**src/rtl/readback_pkg.sv**
```systemverilog
// -----------------------------------------------------------------------------
// readback_pkg
// Shared types and defaults for the register-bank readback engine.
//   rb_state_t : readback FSM state encoding
//   RB_DATA_W  : default bank word width
// -----------------------------------------------------------------------------
package readback_pkg;

   localparam int RB_DATA_W = 24;

   typedef enum logic [2:0] {
      IDLE    = 3'd0,
      ISSUE   = 3'd1,
      CAPTURE = 3'd2,
      PRESENT = 3'd3,
      DONE    = 3'd4
   } rb_state_t;

endpackage : readback_pkg

```
**src/rtl/readback_parity.sv**
```systemverilog
// -----------------------------------------------------------------------------
// readback_parity
// Even parity of one bank word (XOR reduction). Purely combinational.
// Ports:
//   data_i  in  N  word to protect
//   par_o   out 1  XOR of all bits of data_i
// -----------------------------------------------------------------------------
module readback_parity #(
   parameter int N = 24
) (
   input  logic [N-1:0] data_i,
   output logic         par_o
);

   assign par_o = ^data_i;

endmodule : readback_parity

```
**src/rtl/reg_readback.sv**
```systemverilog
// -----------------------------------------------------------------------------
// reg_readback
// Walks a contiguous range of register-bank entries and streams each word out
// on a valid/ready interface. One read per entry, final word flagged with
// out_last, followed by a one-cycle done pulse.
//
// Optional feature: define READBACK_PARITY_EN to add out_par, the even parity
// of out_data, registered together with the data word.
//
// Ports:
//   clk        in   1         rising-edge clock
//   rst        in   1         synchronous active-high reset
//   start      in   1         begin a readback (honoured only when idle)
//   base_addr  in   ADDR_W    first entry, latched at start
//   count      in   ADDR_W+1  number of entries, latched at start
//   rd_en      out  1         bank read strobe
//   rd_addr    out  ADDR_W    bank read address (0 when rd_en is low)
//   rd_data    in   N         bank data, one cycle after rd_en
//   out_data   out  N         current word
//   out_valid  out  1         out_data is valid
//   out_ready  in   1         consumer accepts the word
//   out_last   out  1         current word is the final one
//   busy       out  1         engine is not idle
//   done       out  1         one-cycle pulse after the final handshake
//   out_par    out  1         parity of out_data (READBACK_PARITY_EN only)
// -----------------------------------------------------------------------------
module reg_readback
   import readback_pkg::*;
#(
   parameter int N      = RB_DATA_W,
   parameter int NREGS  = 16,
   // Derived from NREGS; leave at its default.
   parameter int ADDR_W = $clog2(NREGS)
) (
   input  logic              clk,
   input  logic              rst,
   input  logic              start,
   input  logic [ADDR_W-1:0] base_addr,
   input  logic [ADDR_W:0]   count,
   output logic              rd_en,
   output logic [ADDR_W-1:0] rd_addr,
   input  logic [N-1:0]      rd_data,
   output logic [N-1:0]      out_data,
   output logic              out_valid,
   input  logic              out_ready,
   output logic              out_last,
   output logic              busy,
   output logic              done
`ifdef READBACK_PARITY_EN
   ,
   output logic              out_par
`endif
);

   localparam logic [ADDR_W:0]   MAX_CNT  = (ADDR_W+1)'(NREGS);
   localparam logic [ADDR_W:0]   ONE_CNT  = (ADDR_W+1)'(1);
   localparam logic [ADDR_W-1:0] LAST_PTR = ADDR_W'(NREGS - 1);

   rb_state_t         state_q, state_d;
   logic [ADDR_W-1:0] ptr_q,   ptr_d;
   logic [ADDR_W:0]   rem_q,   rem_d;
   logic [N-1:0]      data_q,  data_d;
   logic              valid_q, valid_d;
   logic              last_q,  last_d;

   logic              handshake;

   assign handshake = valid_q && out_ready;

   // NOTE: every signal assigned in an always_comb gets a default first, so
   // no path through the case statement leaves one unassigned (no latches).
   always_comb begin
      state_d = state_q;
      ptr_d   = ptr_q;
      rem_d   = rem_q;
      data_d  = data_q;
      valid_d = valid_q;
      last_d  = last_q;

      unique case (state_q)
         IDLE: begin
            if (start) begin
               ptr_d   = base_addr;
               // A burst never reads more than the whole bank.
               rem_d   = (count > MAX_CNT) ? MAX_CNT : count;
               state_d = (count == '0) ? DONE : ISSUE;
            end
         end
         ISSUE: begin
            state_d = CAPTURE;
         end
         CAPTURE: begin
            data_d  = rd_data;
            valid_d = 1'b1;
            last_d  = (rem_q == ONE_CNT);
            state_d = PRESENT;
         end
         PRESENT: begin
            if (handshake) begin
               valid_d = 1'b0;
               last_d  = 1'b0;
               rem_d   = rem_q - ONE_CNT;
               // Wrap at the bank size, which need not be a power of two.
               ptr_d   = (ptr_q == LAST_PTR) ? '0 : ptr_q + ADDR_W'(1);
               state_d = (rem_q == ONE_CNT) ? DONE : ISSUE;
            end
         end
         DONE: begin
            state_d = IDLE;
         end
         default: begin
            state_d = IDLE;
         end
      endcase
   end

   // NOTE: sequential state is updated with non-blocking assignments so all
   // registers see the pre-edge values of each other.
   always_ff @(posedge clk) begin
      if (rst) begin
         state_q <= IDLE;
         ptr_q   <= '0;
         rem_q   <= '0;
         data_q  <= '0;
         valid_q <= 1'b0;
         last_q  <= 1'b0;
      end else begin
         state_q <= state_d;
         ptr_q   <= ptr_d;
         rem_q   <= rem_d;
         data_q  <= data_d;
         valid_q <= valid_d;
         last_q  <= last_d;
      end
   end

   // Read strobe and address are decodes of registered state only, so the
   // bank port never sees a combinational path from the stream inputs.
   assign rd_en   = (state_q == ISSUE);
   assign rd_addr = rd_en ? ptr_q : '0;

   assign out_data  = data_q;
   assign out_valid = valid_q;
   assign out_last  = last_q;
   assign busy      = (state_q != IDLE);
   assign done      = (state_q == DONE);

`ifdef READBACK_PARITY_EN
   logic par_next;
   logic par_q;

   readback_parity #(.N(N)) u_parity (
      .data_i (rd_data),
      .par_o  (par_next)
   );

   // Captured on the same edge as out_data, so it tracks the held word.
   always_ff @(posedge clk) begin
      if (rst) begin
         par_q <= 1'b0;
      end else if (state_q == CAPTURE) begin
         par_q <= par_next;
      end
   end

   assign out_par = par_q;
`endif

endmodule : reg_readback

```
**config.mk**
```make
export PLATFORM = ihp-sg13g2
export DESIGN_NAME = reg_readback
export DESIGN_NICKNAME = d
export VERILOG_FILES = /design/src/rtl/readback_pkg.sv /design/src/rtl/readback_parity.sv /design/src/rtl/reg_readback.sv
export SDC_FILE = /design/constraint.sdc
export NUM_CORES = 1
export LEC_CHECK = 0
export BUFFER_PORTS_ARGS = -buffer_cell sg13g2_buf_2
export CAP_MARGIN = 20
export CORE_AREA = 35 35 123 143
export CTS_CLUSTER_SIZE = 8
export DETAILED_ROUTE_END_ITERATION = 6
export DIE_AREA = 0 0 158 178
export SLEW_MARGIN = 15
export SYNTH_ARGS = -nofsm -noshare
export SYNTH_HDL_FRONTEND = slang
export SYNTH_SLANG_ARGS = --single-unit
```
**constraint.sdc**
```tcl
create_clock -name clk -period 2.6 [get_ports clk]
set_input_delay 0.52 -clock clk [delete_from_list [all_inputs] [get_ports clk]]
set_output_delay 0.52 -clock clk [all_outputs]
set_load 0.05 [all_outputs]
```
==> impl_results.md, run 1 <==
- Rel. slew slack: 85.9%
- NetSw: 300 uW
- Pin count of the biggest net entering global routing: 9
- Worst IR Drop VDD: 4.23 mV
- Final worst slack: 0.918 ns
- CP Max Fanout: 6
- Post-synthesis register bit count: 38
- WL final: 8550 um
- Drt wl/cell: 25.1 um
- Antenna viol nets, final: 0
- Final worst-path cycle share: 64.7%
- TritonCTS Sinks: 38
- Setup TNS: 0 ns
- Status: completed
- Pleak: 296 nW
- Clk pwr share: 19.4%
- Setup slack, reg-to-reg: 1.13 ns
- Critical path startpoint category: register
- Worst hold slack: 0.298 ns
- Nets: 378
- Max-fanout violation count: 0
- Final instance area: 4490 sq um
- Worst setup EP type: output port
- 1st-iter DRT viols: 88
- Vias per Instance: 5.38
- Synth cell types: 28
- Register area share after synthesis: 52.0%
- CP peak stage delay: 0.29 ns
- Tightest Hold Check Type: reg -> reg
- Critical path's slowest cell: nor3_1
- DRT Pass-1 Iters: 4
- Antenna diodes: 0
- Aggregate global-route resource usage: 4.20%
- Vias: 1833
- Placed inst area: 4350 sq um
- Die X: 158 um
- Initial Utilization: 39.9%
- Worst-Skew Late Latency: 0.23 ns
- F_max: 595 MHz
- Critical Path RT: 2.08 ns
- Switch share: 22.3%
- Syn_area_per_cell: 16.1 sq um
- Min Clock Period, post-route: 1.68 ns
- Grt total ovfl: 0
- Gate power share: 16.5%
- Cts repair resizes: 0
- Max Cap Viol: 0
- CTS tree: built
- CTS Buf Count: 9
- DRC Markers: 0
- Worst-margin pin slew: 0.353 ns
- PwrDens: 300 nW/um^2
- Max Slew Vio Count: 0
- Cts-stage hold buffer count: 0
- Final hold violation count: 0
- Non-Filler Instances: 341
- Arr. time, crit path: 1.16 ns
- Clock Tree Root: buf_4
- Fin util: 50.1%
- Area of the core: 8960 sq um
- Number of global-route vias before repair: 1849
- First-pass GRT wire length: 12700 um
- Critical Setup Path Class: reg -> out
- # IOs: 70
- RSZ-0062 raised after global routing: no
- Core Rows: 27
- Die area: 28100 sq um
- Pre-CTS setup slack: 1.12 ns
- N_taps: 0
- GPL Wtd Cong: 0.523
- Total power: 1.35 mW
- Chip height: 178 um
- Seq pwr share: 64.1%
- P_int: 1.05 mW
- Clock slew at reported path FFs: 0.04 ns
- Max Clock Skew: 0.00551 ns
- Syn. warnings: 1
- Clock tree buffer depth: 2
- Gate Count Post-Synth: 222
- Port Buffer Count: 69
- Fraction of layout cells with a size suffix above 1: 24.6%
- Initial antenna violation count: 0
- Commonest non-fill, non-tap cell in the layout: buf_2
- DP Cell Count: 330
- Post-Syn Area: 3580 sq um
- Cell Chain, Critical Path: buf_1 -> nor3_1 -> and2_1 -> buf_2
- Area growth syn-to-layout: 25.4%
- Most frequent cells in the layout: 69 x buf_2, 52 x nand2_1, 38 x dfrbpq_1, 38 x tiehi, 37 x a21oi_1
- Final setup violation count: 0
- Post-CTS setup buffers: 0
- Post-DP HPWL: 7130 um
- H-tree levels: 3
## final cells by class
type | instances | area, sq um
inverter | 6 | 32.7
multi-input combinational | 162 | 1430
fill | 550 | 4470
tie | 38 | 276
clock inverter | 2 | 10.9
sequential | 38 | 1860
timing repair buffer | 86 | 749
clock buffer | 9 | 131
## logic make-up (layout without fill, tap and decap cells)
| kind of cell | Yosys count | after routing | share of synthesized area (%) |
|---|---|---|---|
| DFF | 38 | 38 | 52.0 |
| and+or+nand+nor | 104 | 104 | 24.3 |
| other | 1 | 38 | 0.203 |
| AOI/OAI and AO/OA | 58 | 58 | 15.7 |
| buffers and inverters | 21 | 103 | 7.86 |
## cell usage after synthesis
cell | n | area [sq um]
buf_8 | 5 | 118
buf_4 | 2 | 29.0
or4_1 | 1 | 14.5
and2_1 | 9 | 81.6
nand2b_1 | 8 | 72.6
nand3b_1 | 2 | 25.4
a21oi_2 | 1 | 14.5
or2_2 | 1 | 10.9
a21oi_1 | 37 | 336
or2_1 | 1 | 9.07
dfrbpq_1 | 38 | 1860
nor2_2 | 2 | 21.8
a22oi_1 | 7 | 75.9
o21ai_1 | 10 | 90.7
buf_2 | 3 | 27.2
tiehi | 1 | 7.26
and4_1 | 1 | 14.5
nand2_2 | 1 | 10.9
nand2_1 | 52 | 377
nor3_1 | 7 | 63.5
nor2_1 | 12 | 87.1
nor4_1 | 2 | 21.8
buf_16 | 1 | 45.4
inv_1 | 6 | 32.7
nor2b_1 | 4 | 36.3
buf_1 | 4 | 29.0
nor4_2 | 1 | 21.8
a221oi_1 | 3 | 43.5
## critical path: cells and delay by family (launching register included)
family,cells,cell delay (ns)
flops,1,0.21
buf+inv,2,0.28
simple gates,2,0.45
## path summary, 6_finish.rpt
path / startpoint / endpoint / cells after the start
setup / recovery: state_q[2] / rd_addr[3] / 4
hold / removal: out_data[5] / out_data[5] / 2
setup reg to reg: state_q[2] / out_data[0] / 8
hold reg to reg: out_data[5] / out_data[5] / 2
## state kept, by name, indices dropped and copies added (netlist names)
register / flops
out_valid: 1
out_data: 24
out_last: 1
state_q: 3
rem_q: 5
ptr_q: 4
## layer usage
layer   wire, um  GRT usage [%]  share of wire [%]
Metal2      4600           10.3                 54
Metal3      3860           6.79                 45
Metal4        84              0               0.98
Metal5         0              0                  0
## power by group through the flow
| stage | logic, mW | registers [mW] | clock network (mW) |
|---|---|---|---|
| 6_report | 0.223 | 0.864 | 0.262 |
| 5_1_grt | 0.245 | 0.866 | 0.300 |
| 4_1_cts | 0.225 | 0.864 | 0.272 |
| 3_5_place_dp | 0.225 | 0.873 | 0 |
| 3_3_place_gp | 0.224 | 0.873 | 0 |
| 2_1_floorplan | 0.130 | 0.912 | 0 |
No activity file was read; power rests on OpenSTA's default activity.
==> run 2: changes to the inputs <==
- PLACE_DENSITY: not set -> 0.67
- clock period: 2.6 -> 1.5 ns (I/O delays scaled with it)
==> impl_results.md, run 2 (same netlist as run 1, synthesis figures left out) <==
- Setup TNS: 0 ns (unchanged)
- Final hold violation count: 0 (unchanged)
- Fraction of layout cells with a size suffix above 1: 25.1% (+0.44 points)
- HP Start: rd_data[20]
- Clk pwr share: 19.4% (about the same)
- Area growth syn-to-layout: 26.1%
- Non-Filler Instances: 343 (+0.59%)
- Cell Chain, Critical Path: buf_1 -> nor3_2 -> and2_1 -> buf_2
- Most frequent cells in the layout: 70 x buf_2, 52 x nand2_1, 38 x dfrbpq_1, 38 x tiehi, 37 x a21oi_1
- Rel. slew slack: 86.4% (+0.46 points)
- WHS Path Cells: 3 (+1)
- Pin count of the biggest net entering global routing: 9 (unchanged)
- DP Cell Count: 332 (+0.61%)
- Commonest non-fill, non-tap cell in the layout: buf_2
- Max Slew Vio Count: 0 (unchanged)
- Port Buffer Count: 69 (unchanged)
- Clock tree buffer depth: 2 (unchanged)
- Critical path's slowest cell: nor3_2
- Status: completed
- NetSw: 521 uW (+74%)
- Post-CTS setup buffers: 0 (unchanged)
- 1st-iter DRT viols: 45 (-49%)
- Gate power share: 16.7% (+0.2 points)
- N_taps: 0 (unchanged)
- Max-fanout violation count: 0 (unchanged)
- Tightest Hold Check Type: in -> reg
- Clock Tree Root: buf_4
- Drt wl/cell: 25.0 um (-0.15%)
- Grt total ovfl: 0 (unchanged)
- F_max: 735 MHz
- Max Cap Viol: 0 (unchanged)
- Arr. time, crit path: 1.06 ns (-0.10 ns)
- CP peak stage delay: 0.21 ns (-0.08 ns)
- Die X: 158 um (unchanged)
- Critical Setup Path Class: reg -> out
- Largest register FFs: 24 (unchanged)
- Worst IR Drop VDD: 2.84 mV (-33%)
- CTS Buf Count: 9 (unchanged)
- Aggregate global-route resource usage: 4.21% (+0.0071 points)
- DRT Pass-1 Iters: 4 (unchanged)
- P_int: 1.82 mW (+74%)
- Fin util: 50.4% (+0.26 points)
- Min Clock Period, post-route: 1.36 ns
- PwrDens: 518 nW/um^2 (+73%)
- Vias per Instance: 5.15 (-4.1%)
- Total power: 2.34 mW (+74%)
- TritonCTS Sinks: 38 (unchanged)
- Initial antenna violation count: 0 (unchanged)
- Reg2reg start: state_q[0]
- Chip height: 178 um (unchanged)
- Post-DP HPWL: 7210 um (+1.2%)
- GPL Wtd Cong: 0.529 (+1.2%)
- CTS tree: built
- Final setup violation count: 0 (unchanged)
- Clock slew at reported path FFs: 0.04 ns (about the same)
- R2R cell count: 5 (-3)
- Pleak: 292 nW (-1.1%)
- H-tree levels: 3 (unchanged)
- FILL cells: 550 (unchanged)
- Area of the core: 8960 sq um (unchanged)
- Core Rows: 27 (unchanged)
- Vias: 1768 (-3.5%)
- End of the worst hold path: out_data[20]
- Antenna viol nets, final: 0 (unchanged)
- Seq pwr share: 63.9% (-0.2 points)
- Nets: 380 (+0.53%)
- WL final: 8580 um (+0.43%)
- RSZ-0062 raised after global routing: no
- Worst setup EP type: output port
- Critical Path RT: 1.20 ns (-0.88 ns)
- Number of global-route vias before repair: 1863 (+0.76%)
- Die area: 28100 sq um (unchanged)
- First-pass GRT wire length: 12800 um (+1.1%)
- Switch share: 22.3% (about the same)
- Initial Utilization: 39.9% (unchanged)
- CP Max Fanout: 7 (+1)
- Cts-stage hold buffer count: 0 (unchanged)
- # IOs: 70 (unchanged)
- Worst reg2reg path endpoint: out_data[6]
- Max Clock Skew: 0.00564 ns (+0.000125 ns)
- Critical path startpoint category: register
- Worst-margin pin slew: 0.342 ns (-0.0115 ns)
- Antenna diodes: 0 (unchanged)
- Final worst-path cycle share: 90.7%
- Setup slack, reg-to-reg: 0.34 ns (-0.79 ns)
- DRC Markers: 0 (unchanged)
- Worst-Skew Late Latency: 0.22 ns (about the same)
- Cts repair resizes: 0 (unchanged)
==> run 2: area by class of cell <==
cell class	instances	area (sq um)	area share, %
inverters	6	32.7	0.723
repair buffers	88	766	17.0
multi-input cells	162	1440	31.8
clock buffers	9	131	2.89
tie cells	38	276	6.11
clock inverters	2	10.9	0.241
flip-flops and latches	38	1860	41.2
==> run 2: worst max-delay path by stage <==
| stage | slack, ns | cells past startpoint | start | endpoint |
|---|---|---|---|---|
| 2_1_floorplan | 0.28 | 3 | state_q[0] | rd_addr[0] |
| 3_3_place_gp | 0.35 | 6 | state_q[0] | ptr_q[3] |
| 3_5_place_dp | 0.33 | 7 | out_ready | ptr_q[2] |
| 4_1_cts | 0.12 | 4 | state_q[2] | rd_addr[1] |
| 5_1_grt | 0.05 | 4 | state_q[1] | rd_addr[0] |
| 6_report | 0.14 | 4 | state_q[2] | rd_addr[1] |
==> run 2: power by group through the flow <==
stage,combinational [mW],sequential [mW],clock [mW]
2_1_floorplan,0.227,1.58,0
3_3_place_gp,0.391,1.51,0
3_5_place_dp,0.393,1.51,0
4_1_cts,0.395,1.50,0.473
5_1_grt,0.430,1.50,0.515
6_report,0.390,1.50,0.454
==> run 2: per-layer routing <==
metal | track usage [%] | wire (um) | vias up | part of all wire [%]
Metal4 | 0 | 47 | 0 | 0.55
Metal1 | - | - | 980 | -
Metal5 | 0 | 0 | - | 0
Metal3 | 6.87 | 3720 | 14 | 43
Metal2 | 10.3 | 4810 | 774 | 56
==> run 2: worst max-delay path, delay by kind of cell (launching register included) <==
family                 cells  cell delay (ns)
and+or+nand+nor            2             0.35
DFF                        1             0.20
buffers and inverters      2             0.29
==> run 2: per-stage QoR <==
step           area (sq um)  hold slack, ns  worst slack, ns
3_5_place_dp           4370           0.289            0.332
5_1_grt                4510           0.225           0.0481
3_3_place_gp           4370           0.286            0.345
6_report               4510           0.243            0.139
4_1_cts                4510           0.231            0.125
2_1_floorplan          3860           0.292            0.282
==> run 3: changes to the inputs <==
- CORE_AREA: 35 35 123 143 -> 35 35 117 136
- DIE_AREA: 0 0 158 178 -> 0 0 152 171
- PLACE_DENSITY: 0.67 -> 0.75
==> impl_results.md, run 3 (same netlist as run 1, synthesis figures left out) <==
- Status: completed
- Die area: 26000 sq um (-7.6%)
- Pin count of the biggest net entering global routing: 9 (unchanged)
- Area growth syn-to-layout: 26.1% (about the same)
- Max-fanout violation count: 0 (unchanged)
- N_taps: 0 (unchanged)
- Die X: 152 um (-3.8%)
- GPL Wtd Cong: 0.535 (+1.2%)
- Post-DP HPWL: 7160 um (-0.75%)
- Setup TNS: 0 ns (unchanged)
- Largest register FFs: 24 (unchanged)
- Critical path startpoint category: register
- Fraction of layout cells with a size suffix above 1: 24.8% (-0.29 points)
- End of the worst hold path: ptr_q[3]
- Vias per Instance: 5.27 (+2.3%)
- Tightest Hold Check Type: in -> reg
- Setup slack, reg-to-reg: 0.29 ns (-0.05 ns)
- Grt total ovfl: 0 (unchanged)
- Area of the core: 7710 sq um (-14%)
- Core Rows: 25 (-7.4%)
- Clock Tree Root: buf_4
- Clock tree buffer depth: 2 (unchanged)
- Port Buffer Count: 69 (unchanged)
- Vias: 1808 (+2.3%)
- WL final: 8510 um (-0.89%)
- H-tree levels: 3 (unchanged)
- CP Max Fanout: 6 (-1)
- Most frequent cells in the layout: 69 x buf_2, 52 x nand2_1, 38 x dfrbpq_1, 38 x tiehi, 37 x a21oi_1
- Worst hold slack: 0.227 ns (-0.0159 ns)
- Critical path's slowest cell: dfrbpq_1
- # IOs: 70 (unchanged)
- Worst IR Drop VDD: 7.05 mV (+150%)
- Clock slew at reported path FFs: 0.04 ns (about the same)
- RSZ-0062 raised after global routing: no
- Reg2reg start: state_q[0]
- Final hold violation count: 0 (unchanged)
- PwrDens: 517 nW/um^2 (-0.14%)
- Placed inst area: 4370 sq um (about the same)
- WP buf/inv: 2 (unchanged)
- Pleak: 217 nW (-26%)
- Chip height: 171 um (-3.9%)
- Worst-Skew Late Latency: 0.23 ns (about the same)
- Final instance area: 4510 sq um (about the same)
- Post-CTS setup buffers: 0 (unchanged)
- F_max: 734 MHz (about the same)
- Arr. time, crit path: 1.06 ns (about the same)
- Final worst-path cycle share: 90.8% (about the same)
- Worst setup EP type: output port
- Max Slew Vio Count: 0 (unchanged)
- Max Cap Viol: 0 (unchanged)
- Max Clock Skew: 0.00403 ns (-0.00160 ns)
- CTS Buf Count: 9 (unchanged)
- Antenna viol nets, final: 0 (unchanged)
- DRC Markers: 0 (unchanged)
- WHS Path Cells: 2 (-1)
- Min Clock Period, post-route: 1.36 ns (+0.00109 ns)
- First-pass GRT wire length: 12700 um (-0.96%)
- Critical Path RT: 1.20 ns (about the same)
- Final setup violation count: 0 (unchanged)
- Initial Utilization: 46.4% (+6.5 points)
- TritonCTS Sinks: 38 (unchanged)
- Top Family by Delay on Critical Path: simple AND/OR/NAND/NOR gates
- Worst-margin pin slew: 0.329 ns (-0.0126 ns)
- Critical Setup Path Class: reg -> out
- Antenna diodes: 0 (unchanged)
- Total power: 2.33 mW (-0.18%)
- Cts-stage hold buffer count: 0 (unchanged)
- CP peak stage delay: 0.22 ns (about the same)
- Aggregate global-route resource usage: 4.50% (+0.29 points)
- Rel. slew slack: 86.9% (+0.50 points)
- DRT Pass-1 Iters: 4 (unchanged)
- Commonest non-fill, non-tap cell in the layout: buf_2
- Worst reg2reg path endpoint: ptr_q[2]
- Drt wl/cell: 24.8 um (-0.89%)
- HP Start: rst
- Cts repair resizes: 0 (unchanged)
- Nets: 380 (unchanged)
- Cell Chain, Critical Path: buf_1 -> nor3_2 -> and2_1 -> buf_2
- R2R cell count: 6 (+1)
- 1st-iter DRT viols: 105 (+130%)
- Initial antenna violation count: 0 (unchanged)
- Number of global-route vias before repair: 1856 (-0.38%)
- CTS tree: built
run 3: worst max path at each step:
stage / startpoint / end / slack, ns / depth (start not counted)
3_5_place_dp: out_ready / rem_q[0] / 0.27 / 7
2_1_floorplan: state_q[0] / rd_addr[0] / 0.28 / 3
4_1_cts: state_q[2] / rd_addr[0] / 0.12 / 4
6_report: state_q[2] / rd_addr[2] / 0.14 / 4
3_3_place_gp: state_q[0] / ptr_q[2] / 0.30 / 6
5_1_grt: state_q[2] / rd_addr[0] / 0.04 / 4
run 3: through the flow:
stage          worst slack (ns)  cells  util, %
6_report                  0.138    343     58.5
5_1_grt                  0.0417    343     58.5
4_1_cts                   0.115    343     58.5
3_5_place_dp              0.268    332     56.7
3_3_place_gp              0.299    332     56.7
2_1_floorplan             0.282    259        -
run 3: power by group:
part           internal, mW  switching (mW)  total, mW
Clock                 0.223           0.224      0.448
Sequential             1.46          0.0339       1.50
Combinational         0.130           0.259      0.389
Total                  1.82           0.517       2.33
run 3: final cells by class:
class	count	area (sq um)
fillers	441	3200
flip-flops and latches	38	1860
multi-input cells	162	1440
repair buffers	88	764
tie cells	38	276
clock buffers	9	131
inverters	6	32.7
clock inverters	2	10.9
run 3: worst register-to-register path, delay by kind of cell, from the launching register on:
kind | cells | stage delay, ns
AOI/OAI and AO/OA | 2 | 0.15
buffers and inverters | 2 | 0.33
DFF | 1 | 0.26
and+or+nand+nor | 2 | 0.36
run 3: metal layers:
metal,vias up,wire length [um],track usage [%]
Metal1,984,-,-
Metal2,783,4670,11.6
Metal3,37,3680,6.94
Metal4,4,146,0
Metal5,-,18,0
